<file path="src/rtl/adc_scan_pkg.sv">
// adc_scan_pkg: shared constants, FSM state type and control-byte helper for the ADC scan controller
package adc_scan_pkg;
  localparam int N_CH = 8;
  localparam int FRAME_LEN = 51;
  localparam int CS_LEN = 16;
  localparam logic [1:0] CTRL_PREFIX = 2'b11;
  localparam logic [2:0] CTRL_SUFFIX = 3'b111;
  typedef enum logic [2:0] {IDLE, SETUP, XFER, GAP, WAIT} state_t;
  function automatic logic [7:0] ctrl_byte(input logic [2:0] ch);
    return {CTRL_PREFIX, ch, CTRL_SUFFIX};
  endfunction
endpackage

</file>
<file path="src/rtl/adc_spi_frame.sv">
// adc_spi_frame: one ADC frame -- bit counter, chip select, control-bit stream, result shift and capture
//   clk/rst  : clock, synchronous active-high reset
//   clr      : clears bit_cnt and latches ch (asserted by the sequencer in SETUP)
//   run      : frame in progress (XFER or GAP)
//   ch, din  : channel for this frame, serial data from the ADC
//   bit_cnt  : position within the frame; csn/dout : ADC chip select and control stream
//   done     : last clock of the frame; res_valid/res_ch/res_data : captured result, held
module adc_spi_frame #(
  parameter int FRAME_LEN = adc_scan_pkg::FRAME_LEN,
  parameter int CS_LEN = adc_scan_pkg::CS_LEN
) (
  input  logic        clk,
  input  logic        rst,
  input  logic        clr,
  input  logic        run,
  input  logic [2:0]  ch,
  input  logic        din,
  output logic [5:0]  bit_cnt,
  output logic        csn,
  output logic        dout,
  output logic        done,
  output logic        res_valid,
  output logic [2:0]  res_ch,
  output logic [11:0] res_data
);
  import adc_scan_pkg::*;
  logic [7:0] ctrl;
  logic [10:0] sh;
  logic [2:0] ch_q;
  logic xfer, last;
  assign xfer = run && bit_cnt < 6'(CS_LEN);
  assign last = run && bit_cnt == 6'(CS_LEN - 1);
  assign done = run && bit_cnt == 6'(FRAME_LEN - 1);
  assign ctrl = ctrl_byte(ch_q);
  assign csn = ~xfer;
  assign dout = run && bit_cnt < 6'd8 ? ctrl[~bit_cnt[2:0]] : 1'b0;
  // The final data bit is taken straight from din so the result is ready on the first GAP cycle.
  always_ff @(posedge clk) begin
    if (rst) begin
      bit_cnt <= '0;
      ch_q <= '0;
      sh <= '0;
      res_valid <= 1'b0;
      res_ch <= '0;
      res_data <= '0;
    end else begin
      bit_cnt <= clr ? '0 : run ? bit_cnt + 6'd1 : bit_cnt;
      if (clr) ch_q <= ch;
      if (xfer && bit_cnt >= 6'd4) sh <= {sh[9:0], din};
      res_valid <= last;
      if (last) begin
        res_ch <= ch_q;
        res_data <= {sh, din};
      end
    end
  end
endmodule

</file>
<file path="src/rtl/adc_scan_ctrl.sv">
// adc_scan_ctrl: multi-channel ADC scan sequencer with single-shot and periodic auto scanning
//   fab_clk_8MHz/rst : clock, synchronous active-high reset
//   start, auto_en   : single-scan request, periodic scan enable
//   ch_mask, period  : enabled channels, idle clocks between auto scans
//   sense_*          : ADC serial interface (csn, sclk gate, dout to ADC, din from ADC)
//   busy, scan_done, overrun : scan status strobes
//   res_valid/res_ch/res_data: per-channel conversion result
module adc_scan_ctrl #(
  parameter int N_CH = adc_scan_pkg::N_CH,
  parameter int FRAME_LEN = adc_scan_pkg::FRAME_LEN,
  parameter int CS_LEN = adc_scan_pkg::CS_LEN
) (
  input  logic            fab_clk_8MHz,
  input  logic            rst,
  input  logic            start,
  input  logic            auto_en,
  input  logic [N_CH-1:0] ch_mask,
  input  logic [31:0]     period,
  output logic            sense_csn,
  output logic            sense_sclk_en,
  output logic            sense_dout,
  input  logic            sense_din,
  output logic            busy,
  output logic            res_valid,
  output logic [2:0]      res_ch,
  output logic [11:0]     res_data,
  output logic            scan_done,
  output logic            overrun
);
  import adc_scan_pkg::*;
  state_t state, state_nxt;
  logic [N_CH-1:0] mask_q, mask_nxt;
  logic [31:0] wait_cnt;
  logic [5:0] bit_cnt;
  logic [2:0] sel;
  logic done, wait_more;
  always_comb begin
    sel = '0;
    for (int i = N_CH - 1; i >= 0; i--) if (mask_q[i]) sel = 3'(i);
  end
  // WAIT lasts max(period, 1) cycles: the exit decision looks one count ahead.
  assign wait_more = {1'b0, wait_cnt} + 33'd1 < {1'b0, period};
  assign busy = state inside {SETUP, XFER, GAP};
  assign sense_sclk_en = ~sense_csn;
  always_comb begin
    state_nxt = state;
    mask_nxt = mask_q;
    case (state)
      IDLE: if (start || auto_en) begin
        state_nxt = SETUP;
        mask_nxt = ch_mask;
      end
      SETUP: begin
        state_nxt = mask_q == '0 ? (auto_en ? WAIT : IDLE) : XFER;
        mask_nxt = mask_q & (mask_q - N_CH'(1));
      end
      XFER: if (bit_cnt == 6'(CS_LEN - 1)) state_nxt = GAP;
      GAP: if (done) state_nxt = SETUP;
      WAIT: if (start || (auto_en && !wait_more)) begin
        state_nxt = SETUP;
        mask_nxt = ch_mask;
      end else if (!auto_en) state_nxt = IDLE;
      default: state_nxt = IDLE;
    endcase
  end
  always_ff @(posedge fab_clk_8MHz) begin
    if (rst) begin
      state <= IDLE;
      mask_q <= '0;
      wait_cnt <= '0;
      scan_done <= 1'b0;
      overrun <= 1'b0;
    end else begin
      state <= state_nxt;
      mask_q <= mask_nxt;
      wait_cnt <= state == WAIT && state_nxt == WAIT ? wait_cnt + 32'd1 : '0;
      scan_done <= state == SETUP && mask_q == '0;
      overrun <= start && busy;
    end
  end
  adc_spi_frame #(.FRAME_LEN(FRAME_LEN), .CS_LEN(CS_LEN)) u_frame (
    .clk(fab_clk_8MHz),
    .rst(rst),
    .clr(state == SETUP),
    .run(state == XFER || state == GAP),
    .ch(sel),
    .din(sense_din),
    .bit_cnt(bit_cnt),
    .csn(sense_csn),
    .dout(sense_dout),
    .done(done),
    .res_valid(res_valid),
    .res_ch(res_ch),
    .res_data(res_data)
  );
endmodule

</file>
<file path="config.mk">
export PLATFORM = ihp-sg13g2
export DESIGN_NAME = adc_scan_ctrl
export DESIGN_NICKNAME = d
export VERILOG_FILES = /design/src/rtl/adc_scan_pkg.sv /design/src/rtl/adc_spi_frame.sv /design/src/rtl/adc_scan_ctrl.sv
export SDC_FILE = /design/constraint.sdc
export NUM_CORES = 1
export LEC_CHECK = 0
export BUFFER_PORTS_ARGS = -buffer_cell sg13g2_buf_2
export CORE_MARGIN = 24
export CORE_UTILIZATION = 45
export CTS_CLUSTER_DIAMETER = 40
export DETAILED_ROUTE_END_ITERATION = 6
export PLACE_DENSITY_LB_ADDON = 0.2
export SYNTH_ARGS = -nofsm -noshare
export SYNTH_HDL_FRONTEND = slang
export SYNTH_SLANG_ARGS = --single-unit
</file>
<file path="constraint.sdc">
create_clock -name fab_clk_8MHz -period 3 [get_ports fab_clk_8MHz]
set_input_delay 0 -clock fab_clk_8MHz [delete_from_list [all_inputs] [get_ports fab_clk_8MHz]]
set_output_delay 0 -clock fab_clk_8MHz [all_outputs]
set_load 0.05 [all_outputs]
</file>
# --- Word level (Yosys, flattened, before mapping) ---
# Cells that the tools add are included.
op_classes:
  addsub: 4
  order_cmp: 5
  eq_ne: 9
  n_mux: 22
  bitwise: 4
  reduce_logical: 20
op_table:
  columns: ["cell", "n"]
  rows:
  - ["$mux 3", 15]
  - ["$add 32x1->33 const B", 1]
  - ["$lt 33x32->1", 1]
  - ["$add 32x1->32 const B", 1]
  - ["$pmux 8 s3", 1]
  - ["$mux 8", 2]
  - ["$pmux 3 s5", 1]
  - ["$logic_and 1x1->1", 9]
  - ["$and 8x8->8", 1]
  - ["$logic_not 8->1", 1]
  - ["$sub 8x1->8 const B", 1]
  - ["$add 6x1->6 const B", 1]
  - ["$eq 3x2->1 const B", 2]
  - ["$eq 3x3->1 const B", 2]
  - ["$eq 6x4->1 const B", 1]
  - ["$eq 6x6->1 const B", 1]
  - ["$ge 6x3->1 const B", 1]
  - ["$lt 6x4->1 const B", 1]
  - ["$lt 6x5->1 const B", 1]
  - ["$reduce_bool 3->1", 2]
  - ["$lt 3x4->1 const B", 1]
  - ["$ne 2x2->1 const B", 2]
  - ["$reduce_or 2->1", 2]
  - ["$bmux 1 s3", 1]
  - ["8 further kinds", 12]
totals:
  regBits: 81
  input_bits: 45
  wordCells: 75

# --- Depth between registers and ports, before layout ---
# Gate-level depths: netlist (run 1).
depth:
  depth_word: 11
  depth_mapped: 17
  mapped_depth_nobuf: 11

# --- Cells and area by module ---
# Synthesis (run 1) repeated with hierarchy kept, for this count alone.
unflattened:
  hier_cells: 703
  hier_area_um2: 10456.2
modules_own_cells:
  columns: ["module", "instances", "cells_per_inst", "area_each_um2"]
  rows:
  - ["adc_scan_ctrl", 1, 557, 7404.3]
  - ["adc_spi_frame", 1, 146, 3051.8]

# --- Worst setup path before layout (run 1) ---
# No wires, ideal clock.
synth_path:
  path_type: "reg2reg"
  from: "register wait_cnt[11]"
  to: "register state[2]"
  setup_time_ns: 0.118
  t_arrival_ns: 1.961
  required_ns: 2.882
  path_slack_ns: 0.922
  path_stages_with_launch: 18
  n_path_buf: 6
  period_less_slack_ns: 2.078
  cell_sequence: "dfrbpq_1 > buf_8 > nand4_1 > buf_4 > nor4_2 > and2_1 > buf_2 > nand4_1 > mux2_1 > nand3_1 > o21ai_1 > nand2_1 > nor2_2 > buf_8 > or2_1 > buf_8 > buf_16 > nand2_2"
synth_via:
  elab_chain_cells: 7
synth_rtl:
  columns: ["element", "line", "source"]
  rows:
  - ["start: declaration", "adc_scan_ctrl.sv:33", "logic [31:0] wait_cnt;"]
  - ["start signal: assignment", "adc_scan_ctrl.sv:76", "wait_cnt <= state == WAIT && state_nxt == WAIT ? wait_cnt + 32'd1 : '0;"]
  - ["$add 32x1->33", "adc_scan_ctrl.sv:42", "assign wait_more = {1'b0, wait_cnt} + 33'd1 < {1'b0, period};"]
  - ["$lt 33x32->1", "adc_scan_ctrl.sv:42", null]
  - ["$logic_not 1->1", "adc_scan_ctrl.sv:59", "WAIT: if (start || (auto_en && !wait_more)) begin"]
  - ["$logic_and 1x1->1", "adc_scan_ctrl.sv:59", null]
  - ["$logic_or 1x1->1", "adc_scan_ctrl.sv:59", null]
  - ["$mux 3", "adc_scan_ctrl.sv:59", null]
  - ["$pmux 3 s5", "adc_scan_ctrl.sv:48", "case (state)"]
  - ["end signal: assignment", "adc_scan_ctrl.sv:74", "state <= state_nxt;"]
  - ["end: declaration", "adc_scan_ctrl.sv:31", "state_t state, state_nxt;"]
# No other way between the ends.
# A chain may end at the register's enable or synchronous reset.

# --- Worst setup path in the final report (run 1) ---
layout_path:
  from: "register wait_cnt[12]"
  to: "register wait_cnt[10]"
layout_via:
  elab_chain_cells: 11
layout_rtl:
  columns: ["element", "line"]
  rows:
  - ["$add 32x1->33", "adc_scan_ctrl.sv:42"]
  - ["$lt 33x32->1", "adc_scan_ctrl.sv:42"]
  - ["$logic_not 1->1", "adc_scan_ctrl.sv:59"]
  - ["$logic_and 1x1->1", "adc_scan_ctrl.sv:59"]
  - ["$logic_or 1x1->1", "adc_scan_ctrl.sv:59"]
  - ["$mux 3", "adc_scan_ctrl.sv:59"]
  - ["$pmux 3 s5", "adc_scan_ctrl.sv:48"]
  - ["$eq 3x3->1", "adc_scan_ctrl.sv:76"]
  - ["$logic_and 1x1->1", "adc_scan_ctrl.sv:76"]
  - ["$not 1->1 (no line)", null]
  - ["$reduce_or 2->1 (no line)", null]
# No other way between the ends.

==> Flow_metrics.wiki, run 1 <==
{| class="wikitable"
! Metric !! Value
|-
| Outcome || finished, violations left
|-
| Failing checks || fanout limit
|-
| Mapped Cells || approximately 700
|-
| Total vias in the final route || ~5,000
|-
| DR WL Metal4 || ~340 um
|-
| TritonCTS clock tree || built
|-
| Final #Nets || around 900
|-
| Ranking of synthesized cells by area || dfrbpq_1, nand2_1, a21oi_1
|-
| Slowest cell on crit path || nor4_2
|-
| Finished Cell Area || roughly 12,000 um2
|-
| Area post-placement || around 11,000 um2
|-
| Most area-hungry cell type in the Yosys netlist || dfrbpq_1
|-
| GPL Wtd Cong || ~0.52
|-
| Number of clock sinks || slightly above 80
|-
| Power Dens Cells || about 280 nW/um2
|-
| Part of the cycle the worst path needs || 89.8%
|-
| Drt via density || around 5.6
|-
| Distinct cells, synth || 36
|-
| Worst Path Class, Setup || flip-flop to flip-flop
|-
| CTS H-tree depth || 4
|-
| Starting Density || roughly 46%
|-
| Cell chain of the critical path || nand4_1 > nor4_2 > and2_1 > nand4_1 > mux2_1 > nand3_1 > o21ai_1 > nand2_1 > nor2_2 > or2_1 > buf_4 > buf_4 > nor2_2
|-
| Number of max-capacitance violations reported || 0
|-
| Mean area per synthesized cell || approximately 14 um2
|-
| Global-route wire length before repair || 30,600 um
|-
| #FFs+latches synth || 81
|-
| Total count of max-transition violations in the final report || 0
|-
| RSZ-0062 raised after global routing || false
|-
| Resized cells post-CTS || 0
|-
| Ys Warns || 1
|-
| Violation count after the first detailed-routing iteration || approximately 330
|-
| Post-synth top flop || dfrbpq_1
|-
| Total routed wirelength || 18,700 um
|-
| Worst min-delay path class || input port to flip-flop
|-
| Area fraction of the dominant cell type after synthesis || approximately 40%
|-
| Final-report hold violation count || 0
|-
| Die Wd || about 200 um
|-
| Leakage power summed over all cells || about 690 nW
|-
| Port Buffer Count || 66
|-
| Sequential fraction of the synthesis area || ~39%
|-
| Number of buffers added by the clock tree synthesis step || 17
|-
| Stage delay of the slowest cell on the critical path || between 0.3 and 0.4 ns
|-
| Setup TNS || 0 ns
|-
| Largest net degree at the start of global routing || 17
|-
| Placement row count || 39
|-
| Most frequent cells in the layout || nand2_1, dfrbpq_1, tiehi, a21oi_1, buf_2
|-
| Min Tclk post-route || roughly 2.7 ns
|-
| Most common cell after layout, fill and taps aside || nand2_1
|-
| Critical Path Source Type || flip-flop
|-
| Routed WL per cell || ~22 um
|-
| Detail Route Metal3 WL || about 7500 um
|-
| Clock transition at path regs || 0.03 ns
|-
| Source-to-sink clock delay at the later pin of the worst-skew pair || 0.30 ns
|-
| Detailed Routing Iterations Pass 1 || 4
|-
| Buffer type at the clock tree root || buf_8
|-
| Layout cell share with drive strength beyond 1 || 14.3%
|-
| Number of endpoints failing setup at the final stage || 0
|-
| # Post-CTS Setup Buffers || 0
|-
| Total grt overflow || 0
|-
| Max IR drop VDD || 2840 uV
|-
| Worst Hold Slack || ~0.20 ns
|-
| Worst path required time || approximately 3.2 ns
|-
| Synthesis-to-layout area growth || 17.3%
|-
| Max-fanout violation count || 1
|-
| Die height || approximately 200 um
|-
| Achievable frequency || 371 MHz
|-
| Placeable core area || 22,100 um2
|-
| Length of routed wiring on Metal2 || around 11,000 um
|-
| Final antenna-violating net count || 0
|-
| Area enclosed by the die boundary || 39,200 um2
|-
| Vias in the first global route || just under 5,000
|-
| Top Ports || 67
|-
| Maximum clock insertion buffer count || 2
|-
| Critical-path maximum fanout || 8
|-
| Pin slew with the least headroom to its limit || between 0.3 and 0.4 ns
|-
| Finished Core Util || 53.7%
|-
| Post-detailed-placement half-perimeter wirelength || between 15,000 and 20,000 um
|-
| Initial antenna violation count || 0
|-
| Signal arrival time at the worst endpoint || between 2 and 3 ns
|-
| Tap cell count || 0
|-
| DRC Markers || 0
|-
| Total Routing Usage GR || around 6.7%
|-
| Count of inserted antenna diode cells || 0
|-
| Setup crit end kind || flip-flop
|-
| Mapped Area || 10,100 um2
|-
| Max_slew headroom || between 80% and 90%
|-
| Post-Route Skew || between 0.008 and 0.009 ns
|}
## final timing paths
kind / from / to / slack, ns / cells after the start
hold / removal: period[29] / mask_q[0] / 0.20 / 7
setup / recovery: wait_cnt[12] / wait_cnt[10] / 0.31 / 13
setup reg to reg: wait_cnt[12] / wait_cnt[10] / 0.31 / 13
hold reg to reg: u_frame.res_data[11] / u_frame.res_data[11] / 0.30 / 2
## metrics by stage
stage	instances	total power [mW]	setup slack [ns]
CTS	866	3.40	0.318
global placement	822	2.19	0.414
detailed placement	822	2.20	0.329
floorplan	779	2.07	0.922
global route	866	3.52	0.0553
finish	866	3.38	0.306
## registers in the layout, summed over array words and instances (netlist names)
register	cells
mask_q	8
u_frame.res_ch	3
u_frame.bit_cnt	6
u_frame.sh	11
u_frame.ch_q	3
overrun	1
u_frame.res_data	12
scan_done	1
state	3
wait_cnt	32
u_frame.res_valid	1
## layout make-up
class / count / area [um2]
sequential: 81 / 3970
tie: 81 / 588
clock inverter: 15 / 81.6
clock buffer: 17 / 749
timing repair buffer: 107 / 1030
inverter: 36 / 196
multi-input combinational: 529 / 5250
fill: 1285 / 10200
## report_power, final
part / internal [mW] / total (mW) / switching (mW)
clock network: 0.813 / 1.18 / 0.370
registers: 1.57 / 1.63 / 0.0543
logic: 0.218 / 0.564 / 0.347
## synth_stat cells (4+ instances only)
library cell,number
nand3_1,21
nor2_1,49
a22oi_1,13
nand2b_1,30
nor4_1,10
o21ai_1,33
buf_2,5
dfrbpq_1,81
buf_8,7
xnor2_1,29
or3_1,6
and3_1,6
nor3_1,22
inv_1,36
mux2_1,14
xor2_1,9
nand4_1,18
nand3b_1,4
and2_1,12
nor2_2,26
a221oi_1,11
a21oi_1,67
nor2b_1,19
nand2_1,91
buf_4,10
or2_1,15
buf_1,27
nor2b_2,4
nor4_2,4
a21o_1,10
## worst max-delay path: cells and delay by family (launching register included)
family / cells / cell delay, ns
AND/OR/NAND/NOR: 9 / 1.70
buffers and inverters: 2 / 0.33
flip-flops: 1 / 0.25
multiplexers: 1 / 0.19
AO/OA/AOI/OAI: 1 / 0.11
## routing by layer
| layer | part of all wire, % | vias to the layer above | track usage [%] |
|---|---|---|---|
| Metal4 | 1.8 | 0 | 0 |
| Metal5 | 0 | - | 0 |
| Metal2 | 58 | 2143 | 17.8 |
| Metal3 | 40 | 91 | 9.67 |
| Metal1 | - | 2656 | - |
## repair_timing
| action | CTS | global route |
|---|---|---|
| hold endpoints to repair | 15 | 0 |
| endpoints found under the setup margin | 0 | 0 |
| hold buffers | 12 | 0 |
## logic make-up after synthesis
group	Yosys count	share of synthesized area, %
buf+inv	88	8.74
mux	14	2.51
compound gates	136	13.5
simple gates	341	30.5
other cells	1	0.0718
flops	81	39.3
xor+xnor	38	5.46
Power figures use the tool's default switching activity.
==> run 2, diff against run 1 <==
--- a/config.mk
+++ b/config.mk
@@ -5,8 +5,9 @@
 export SDC_FILE = /design/constraint.sdc
 export NUM_CORES = 1
 export LEC_CHECK = 0
+export ABC_AREA = 1
 export BUFFER_PORTS_ARGS = -buffer_cell sg13g2_buf_2
-export CORE_MARGIN = 24
+export CORE_MARGIN = 25
 export CORE_UTILIZATION = 45
 export CTS_CLUSTER_DIAMETER = 40
 export DETAILED_ROUTE_END_ITERATION = 6
==> constraint.sdc (replaced) <==
create_clock -name fab_clk_8MHz -period 3.5 [get_ports fab_clk_8MHz]
set_input_delay 0 -clock fab_clk_8MHz [delete_from_list [all_inputs] [get_ports fab_clk_8MHz]]
set_output_delay 0 -clock fab_clk_8MHz [all_outputs]
set_load 0.05 [all_outputs]
==> run 2 against run 1 <==
  * The flow still finishes with violations (fanout limit)
  * Sequential cell count unchanged
  * Synthesized area is 19% lower
  * Worst setup slack lost 0.067 ns
  * Register-to-register slack lost 0.07 ns
  * Critical path type unchanged
  * Critical endpoint is now mask_q[4]
  * Highest routed layer unchanged
==> Flow_metrics.wiki, run 2 <==
{| class="wikitable"
! Metric !! Value
|-
| Hold Startpoint || period[30]
|-
| Length in cells of the worst reg-to-reg path || 35 (+22)
|-
| Mapped Cells || 570 (-18%)
|-
| Flop pwr share || 60.9% (+13 points)
|-
| Area post-placement || 9300 um2 (-14%)
|-
| GPL Wtd Cong || 0.503 (-2.8%)
|-
| Source-to-sink clock delay at the later pin of the worst-skew pair || 0.33 ns (+0.03 ns)
|-
| Final-report hold violation count || 0 (unchanged)
|-
| DRC Markers || 0 (unchanged)
|-
| Final antenna-violating net count || 0 (unchanged)
|-
| Cell repeated most along the worst path || nand2_1
|-
| DR WL Metal4 || 291 um (-15%)
|-
| Synthesis-to-layout area growth || 24.9%
|-
| Slowest cell on crit path || dfrbpq_2
|-
| Total count of max-transition violations in the final report || 0 (unchanged)
|-
| Part of the cycle the worst path needs || 93.2% (+3.4 points)
|-
| Most common library cells after synthesis || nand2_1, dfrbpq_1, inv_1
|-
| RR Endpoint || mask_q[4]
|-
| Placeable core area || 17,700 um2 (-20%)
|-
| Reg2reg setup slack || 0.24 ns (-0.07 ns)
|-
| Detail Route Metal3 WL || 5800 um (-23%)
|-
| Most frequent cells in the layout || nand2_1, inv_1, tiehi, dfrbpq_1, nor2_1
|-
| Worst Path Buf+Inv || 5 (+3)
|-
| Failing checks || fanout limit
|-
| #FFs+latches synth || 81 (unchanged)
|-
| Layout cell share with drive strength beyond 1 || 19.8% (+5.5 points)
|-
| Final cell count without fillers || 789 (-8.9%)
|-
| Beginning of the worst register-to-register path || wait_cnt[0]
|-
| Most area-hungry cell type in the Yosys netlist || dfrbpq_1
|-
| Min Tclk post-route || 3.26 ns (+0.567 ns)
|-
| Outcome || finished, violations left
|-
| Die Wd || 185 um (-6.7%)
|-
| Ranking of synthesized cells by area || dfrbpq_1, nand2_1, nor2_1
|-
| Hold path cells || 6 (-1)
|-
| Initial antenna violation count || 0 (unchanged)
|-
| Total routed wirelength || 14,500 um (-23%)
|-
| TritonCTS clock tree || built
|-
| Max_slew headroom || 84.1% (-1.6 points)
|-
| Stage delay of the slowest cell on the critical path || 0.20 ns (-0.17 ns)
|-
| Worst Path Class, Setup || flip-flop to flip-flop
|-
| Max-fanout violation count || 1 (unchanged)
|-
| Worst Hold Slack || 0.102 ns (-0.0938 ns)
|-
| Switching portion of total power || 19.3% (-3.5 points)
|-
| Post-synth top flop || dfrbpq_1
|-
| Starting Density || 46.0% (+0.21 points)
|-
| Total grt overflow || 0 (unchanged)
|-
| Post-detailed-placement half-perimeter wirelength || 11,400 um (-24%)
|-
| Max IR drop VDD || 5130 uV (+80%)
|-
| Final #Nets || 821 (-8.6%)
|-
| Number of max-capacitance violations reported || 0 (unchanged)
|-
| Cell internal pwr || 1.74 mW (-33%)
|-
| Finished Core Util || 57.4% (+3.7 points)
|-
| Mean area per synthesized cell || 14.3 um2 (-1.1%)
|-
| Flip-flop count of the largest register, all copies and words added || 32 (unchanged)
|-
| Area enclosed by the die boundary || 34,100 um2 (-13%)
|-
| Power Dens Cells || 212 nW/um2 (-25%)
|-
| Global-route wire length before repair || 22,900 um (-25%)
|-
| PnR Total Power || 2.16 mW (-36%)
|-
| Sequential fraction of the synthesis area || 48.7% (+9.4 points)
|-
| Largest Register || wait_cnt
|-
| Area fraction of the dominant cell type after synthesis || 48.7% (+9.4 points)
|-
| CTS H-tree depth || 4 (unchanged)
|-
| Pin slew with the least headroom to its limit || 0.398 ns (+0.0410 ns)
|-
| Placed Cells incl. Taps || 724 (-12%)
|-
| Final WS setup || 0.238 ns (-0.0674 ns)
|-
| Die height || 185 um (-6.7%)
|-
| Largest net degree at the start of global routing || 17 (unchanged)
|-
| Violation count after the first detailed-routing iteration || 146 (-56%)
|-
| Portion of total power attributed to combinational logic || 10.8% (-5.9 points)
|-
| Drt via density || 5.04 (-11%)
|-
| Routed WL per cell || 18.4 um (-15%)
|-
| Ys Warns || 1 (unchanged)
|-
| Count of inserted antenna diode cells || 0 (unchanged)
|-
| Critical Path Source Type || flip-flop
|-
| Number of filler instances in the final layout || 1,035 (-19%)
|-
| Tap cell count || 0 (unchanged)
|-
| Distinct cells, synth || 30 (-17%)
|-
| Count leader, synth || nand2_1
|-
| Length of routed wiring on Metal2 || 8390 um (-23%)
|-
| Switching pwr || 0.418 mW (-46%)
|-
| Number of clock sinks || 81 (unchanged)
|-
| Signal arrival time at the worst endpoint || 3.49 ns (+0.62 ns)
|-
| Clock transition at path regs || 0.04 ns (about the same)
|-
| Largest registers in the final layout || wait_cnt x32, u_frame.res_data x12, u_frame.sh x11
|-
| Port Buffer Count || 66 (unchanged)
|-
| Mapped Area || 8150 um2 (-19%)
|-
| Post-Route Skew || 0.00639 ns (-0.00182 ns)
|-
| Maximum clock insertion buffer count || 2 (unchanged)
|-
| Worst min-delay path class || input port to flip-flop
|-
| Setup WS pre-CTS || 0.0547 ns (-0.274 ns)
|-
| Vias in the first global route || 3,951 (-20%)
|-
| Number of endpoints failing setup at the final stage || 0 (unchanged)
|-
| Achievable frequency || 307 MHz (-17%)
|-
| Hold Crit Endpoint || state[0]
|-
| Setup crit end kind || flip-flop
|-
| Setup TNS || 0 ns (unchanged)
|-
| Number of buffers added by the clock tree synthesis step || 17 (unchanged)
|-
| Detailed Routing Iterations Pass 1 || 4 (unchanged)
|-
| Critical-path maximum fanout || 6 (-2)
|-
| Worst path required time || 3.72 ns (+0.54 ns)
|-
| Leakage power summed over all cells || 509 nW (-26%)
|-
| Buffer type at the clock tree root || buf_4
|-
| Most common cell after layout, fill and taps aside || nand2_1
|-
| Total vias in the final route || 3,977 (-19%)
|-
| Finished Cell Area || 10,200 um2 (-14%)
|-
| Placement row count || 35 (-10%)
|-
| Part of the total power dissipated in the clock network || 28.3% (-6.8 points)
|-
| Top Ports || 67 (unchanged)
|-
| Total Routing Usage GR || 5.73% (-0.93 points)
|-
| Cell type group with the largest total delay on the critical path || simple AND/OR/NAND/NOR gates
|}
==> run 2: cell types whose count changed in the layout (fill, tap and decap cells not counted), sizes merged, moves of 17 or more <==
cell    previous run  this run
inv               51        90
nand2b            30        13
a21oi             69        45
xnor2             29         9
nor2              75       116
buf              112       129
==> run 2: power by group through the flow <==
stage                     Clock, mW  Sequential, mW  Combinational [mW]
after floorplan                   0            1.33               0.169
after global placement            0            1.33               0.220
after detailed placement          0            1.33               0.223
after CTS                     0.631            1.32               0.233
after global routing          0.665            1.32               0.264
final                         0.610            1.32               0.234
==> run 2: per-layer routing <==
| metal | part of all wire [%] | global-route usage [%] |
|---|---|---|
| Metal3 | 40 | 8.75 |
| Metal2 | 58 | 14.8 |
| Metal5 | 0 | 0 |
| Metal4 | 2.0 | 0 |
==> run 2: what timing repair did <==
item / 4_1_cts / 5_1_grt
gates resized for setup: 0 / 14
hold buffers: 13 / 0
setup buffers: 0 / 20
hold endpoints to repair: 20 / 0
endpoints found under the setup margin: 0 / 42
==> run 2: tightest hold or removal path, stage by stage <==
cell,delay (ns)
buf_2,0.06
nand2_1,0.05
a21oi_1,0.08
nand2_2,0.04
o21ai_1,0.07
a21oi_1,0.06
==> run 2: worst max path at each step <==
stage,startpoint,endpoint,slack [ns],cells past startpoint
floorplan,wait_cnt[0],mask_q[5],0.32,28
global placement,wait_cnt[0],wait_cnt[11],0.20,26
detailed placement,wait_cnt[0],wait_cnt[11],0.05,25
CTS,wait_cnt[0],wait_cnt[13],0.04,25
global route,wait_cnt[0],wait_cnt[31],-0.07,35
finish,wait_cnt[0],mask_q[4],0.24,35
==> run 2: logic make-up after synthesis <==
kind of cell,synth area share (%)
buffers and inverters,7.81
xor gates and xnor gates,2.32
other,0.0891
AOI/OAI and AO/OA,11.6
and+or+nand+nor,29.5
DFF,48.7
==> run 2: area by class of cell <==
type                    instances  area [um2]  share of cell area, %
clock inverters                15        81.6                  0.802
multi-input cells             395        3550                   34.9
clock buffers                  17         392                   3.85
inverters                      75         417                   4.10
tie cells                      81         588                   5.78
flip-flops and latches         81        3970                   39.0
repair buffers                125        1170                   11.5
==> run 3, diff against run 2 <==
==> constraint.sdc (replaced) <==
create_clock -name fab_clk_8MHz -period 3.5 [get_ports fab_clk_8MHz]
set_input_delay 0.525 -clock fab_clk_8MHz [delete_from_list [all_inputs] [get_ports fab_clk_8MHz]]
set_output_delay 0.525 -clock fab_clk_8MHz [all_outputs]
set_load 0.05 [all_outputs]
==> run 3 against run 2 <==
  * The flow still finishes with violations (fanout limit)
  * Fmax decreased by 0.21%
  * Sequential share of layout area increased by 0.83 points
  * Worst setup slack got worse by 0.0067 ns
  * Clock power about the same
  * Largest cell class unchanged
==> Flow_metrics.wiki, run 3 (same netlist as run 2, synthesis figures left out) <==
{| class="wikitable"
! Metric !! Value
|-
| Largest net degree at the start of global routing || 17 (unchanged)
|-
| Max-fanout violation count || 1 (unchanged)
|-
| Final-report hold violation count || 0 (unchanged)
|-
| Vias in the first global route || 3,894 (-1.4%)
|-
| Post-Route Skew || 0.00619 ns (-0.000204 ns)
|-
| Worst path required time || 3.73 ns (about the same)
|-
| Worst Path Class, Setup || flip-flop to flip-flop
|-
| Outcome || finished, violations left
|-
| Cell repeated most along the worst path || nand2_1
|-
| Clock transition at path regs || 0.04 ns (about the same)
|-
| Final WS setup || 0.231 ns (-0.00672 ns)
|-
| Buffer type at the clock tree root || buf_4
|-
| Flop pwr share || 61.2% (+0.3 points)
|-
| Detailed Routing Iterations Pass 1 || 4 (unchanged)
|-
| Flip-flop count of the largest register, all copies and words added || 32 (unchanged)
|-
| Start point of the critical path || wait_cnt[0]
|-
| Worst min-delay path class || flip-flop to flip-flop
|-
| Stage delay of the slowest cell on the critical path || 0.20 ns (about the same)
|-
| Placeable core area || 17,700 um2 (unchanged)
|-
| Cell type group with the largest total delay on the critical path || simple AND/OR/NAND/NOR gates
|-
| Total grt overflow || 0 (unchanged)
|-
| Hold Startpoint || u_frame.res_ch[0]
|-
| Global-route wire length before repair || 22,700 um (-0.79%)
|-
| Min Tclk post-route || 3.27 ns (+0.00672 ns)
|-
| Critical-path maximum fanout || 6 (unchanged)
|-
| Top Ports || 67 (unchanged)
|-
| Final antenna-violating net count || 0 (unchanged)
|-
| CTS H-tree depth || 4 (unchanged)
|-
| Critical Path Sink || mask_q[4]
|-
| Number of buffers added by the clock tree synthesis step || 17 (unchanged)
|-
| Tap cell count || 0 (unchanged)
|-
| Synthesis-to-layout area growth || 22.3%
|-
| Total count of max-transition violations in the final report || 0 (unchanged)
|-
| Post-detailed-placement half-perimeter wirelength || 11,400 um (unchanged)
|-
| Portion of total power attributed to combinational logic || 10.4% (-0.4 points)
|-
| Leakage power summed over all cells || 518 nW (+1.7%)
|-
| Most common cell after layout, fill and taps aside || nand2_1
|-
| Die height || 185 um (unchanged)
|-
| Signal arrival time at the worst endpoint || 3.49 ns (about the same)
|-
| Cell internal pwr || 1.73 mW (-0.47%)
|-
| Setup crit end kind || flip-flop
|-
| Count of inserted antenna diode cells || 0 (unchanged)
|-
| DRC Markers || 0 (unchanged)
|-
| Part of the cycle the worst path needs || 93.4% (+0.19 points)
|-
| Total Routing Usage GR || 5.69% (-0.035 points)
|-
| Die Wd || 185 um (unchanged)
|-
| Setup TNS || 0 ns (unchanged)
|-
| Number of clock sinks || 81 (unchanged)
|-
| Final #Nets || 808 (-1.6%)
|-
| Placement row count || 35 (unchanged)
|-
| Failing checks || fanout limit
|-
| Port Buffer Count || 66 (unchanged)
|-
| Area enclosed by the die boundary || 34,100 um2 (unchanged)
|-
| Number of max-capacitance violations reported || 0 (unchanged)
|-
| Drt via density || 5.09 (+0.91%)
|-
| GPL Wtd Cong || 0.503 (unchanged)
|-
| Violation count after the first detailed-routing iteration || 159 (+8.9%)
|-
| Worst Path Buf+Inv || 5 (unchanged)
|-
| Reg2reg setup slack || 0.23 ns (about the same)
|-
| Length of routed wiring on Metal2 || 8300 um (-1.1%)
|-
| Largest Register || wait_cnt
|-
| Achievable frequency || 306 MHz (-0.21%)
|-
| Switching portion of total power || 19.4% (+0.040 points)
|-
| Source-to-sink clock delay at the later pin of the worst-skew pair || 0.33 ns (about the same)
|-
| Maximum clock insertion buffer count || 2 (unchanged)
|-
| Length in cells of the worst reg-to-reg path || 35 (unchanged)
|-
| Largest registers in the final layout || wait_cnt x32, u_frame.res_data x12, u_frame.sh x11
|-
| Power Dens Cells || 216 nW/um2 (+1.7%)
|-
| Detail Route Metal3 WL || 5760 um (-0.74%)
|-
| Beginning of the worst register-to-register path || wait_cnt[0]
|-
| Number of endpoints failing setup at the final stage || 0 (unchanged)
|-
| RR Endpoint || mask_q[4]
|-
| Starting Density || 46.0% (unchanged)
|-
| Setup WS pre-CTS || 0.0547 ns (unchanged)
|-
| Max IR drop VDD || 5130 uV (about the same)
|-
| Critical Path Source Type || flip-flop
|-
| TritonCTS clock tree || built
|-
| Max_slew headroom || 84.1% (about the same)
|-
| Most frequent cells in the layout || nand2_1, inv_1, tiehi, dfrbpq_1, nor2_1
|-
| Slowest cell on crit path || dfrbpq_2
|-
| Routed WL per cell || 18.5 um (+1.1%)
|-
| DR WL Metal4 || 339 um (+16%)
|-
| Initial antenna violation count || 0 (unchanged)
|-
| Pin slew with the least headroom to its limit || 0.398 ns (+0.0000472 ns)
|-
| Switching pwr || 0.417 mW (-0.21%)
|-
| Total vias in the final route || 3,947 (-0.75%)
|-
| Layout cell share with drive strength beyond 1 || 20.1% (+0.33 points)
|-
| Part of the total power dissipated in the clock network || 28.4% (about the same)
|-
| Number of cells on the critical path || 35 (unchanged)
|-
| Total routed wirelength || 14,400 um (-0.59%)
|}
-- run 3: worst reg2reg max path, delay by kind of cell, from the launching register on --
family / cells / stage delay [ns]
AO/OA/AOI/OAI: 1 / 0.12
AND/OR/NAND/NOR: 29 / 2.37
flip-flops: 1 / 0.20
buffers and inverters: 5 / 0.50
-- run 3: per-layer routing --
layer,track usage [%],part of all wire [%],vias up
Metal5,0,0,-
Metal1,-,-,2204
Metal2,14.8,58,1675
Metal3,8.67,40,68
Metal4,0,2.4,0
-- run 3: how the worst min path moves through the flow --
stage,end,cells after the start
2_1_floorplan,u_frame.res_data[11],2
3_3_place_gp,u_frame.res_ch[0],2
3_5_place_dp,u_frame.res_ch[0],2
4_1_cts,u_frame.res_data[11],2
5_1_grt,u_frame.res_ch[0],2
6_report,u_frame.res_ch[0],2
-- run 3: repair_timing --
| action | in CTS | in global routing |
|---|---|---|
| setup buffers | 0 | 20 |
| gates resized for setup | 0 | 14 |
| endpoints found under the setup margin | 0 | 42 |
| endpoints found under the hold margin | 0 | 0 |
| hold buffers | 0 | 0 |
-- run 3: metrics by stage --
stage / instance area, um2 / utilization, % / cells / power [mW] / hold slack [ns]
after floorplan: 8730 / - / 650 / 1.50 / 0.269
after global placement: 9300 / 52.5 / 724 / 1.55 / 0.285
after detailed placement: 9300 / 52.5 / 724 / 1.55 / 0.290
after CTS: 9780 / 55.2 / 756 / 2.17 / 0.307
after global routing: 9960 / 56.2 / 776 / 2.24 / 0.325
final: 9960 / 56.2 / 776 / 2.15 / 0.298
-- run 3: final cells by class --
type,count,area [um2]
fillers,1050,7750
flip-flops and latches,81,3970
multi-input cells,395,3550
repair buffers,112,960
tie cells,81,588
inverters,75,417
clock buffers,17,392
clock inverters,15,81.6
-- run 3: power by group through the flow --
| stage | combinational, mW | clock, mW | sequential [mW] |
|---|---|---|---|
| 3_3_place_gp | 0.220 | 0 | 1.33 |
| 6_report | 0.224 | 0.611 | 1.32 |
| 4_1_cts | 0.223 | 0.631 | 1.32 |
| 3_5_place_dp | 0.223 | 0 | 1.33 |
| 2_1_floorplan | 0.169 | 0 | 1.33 |
| 5_1_grt | 0.254 | 0.666 | 1.32 |
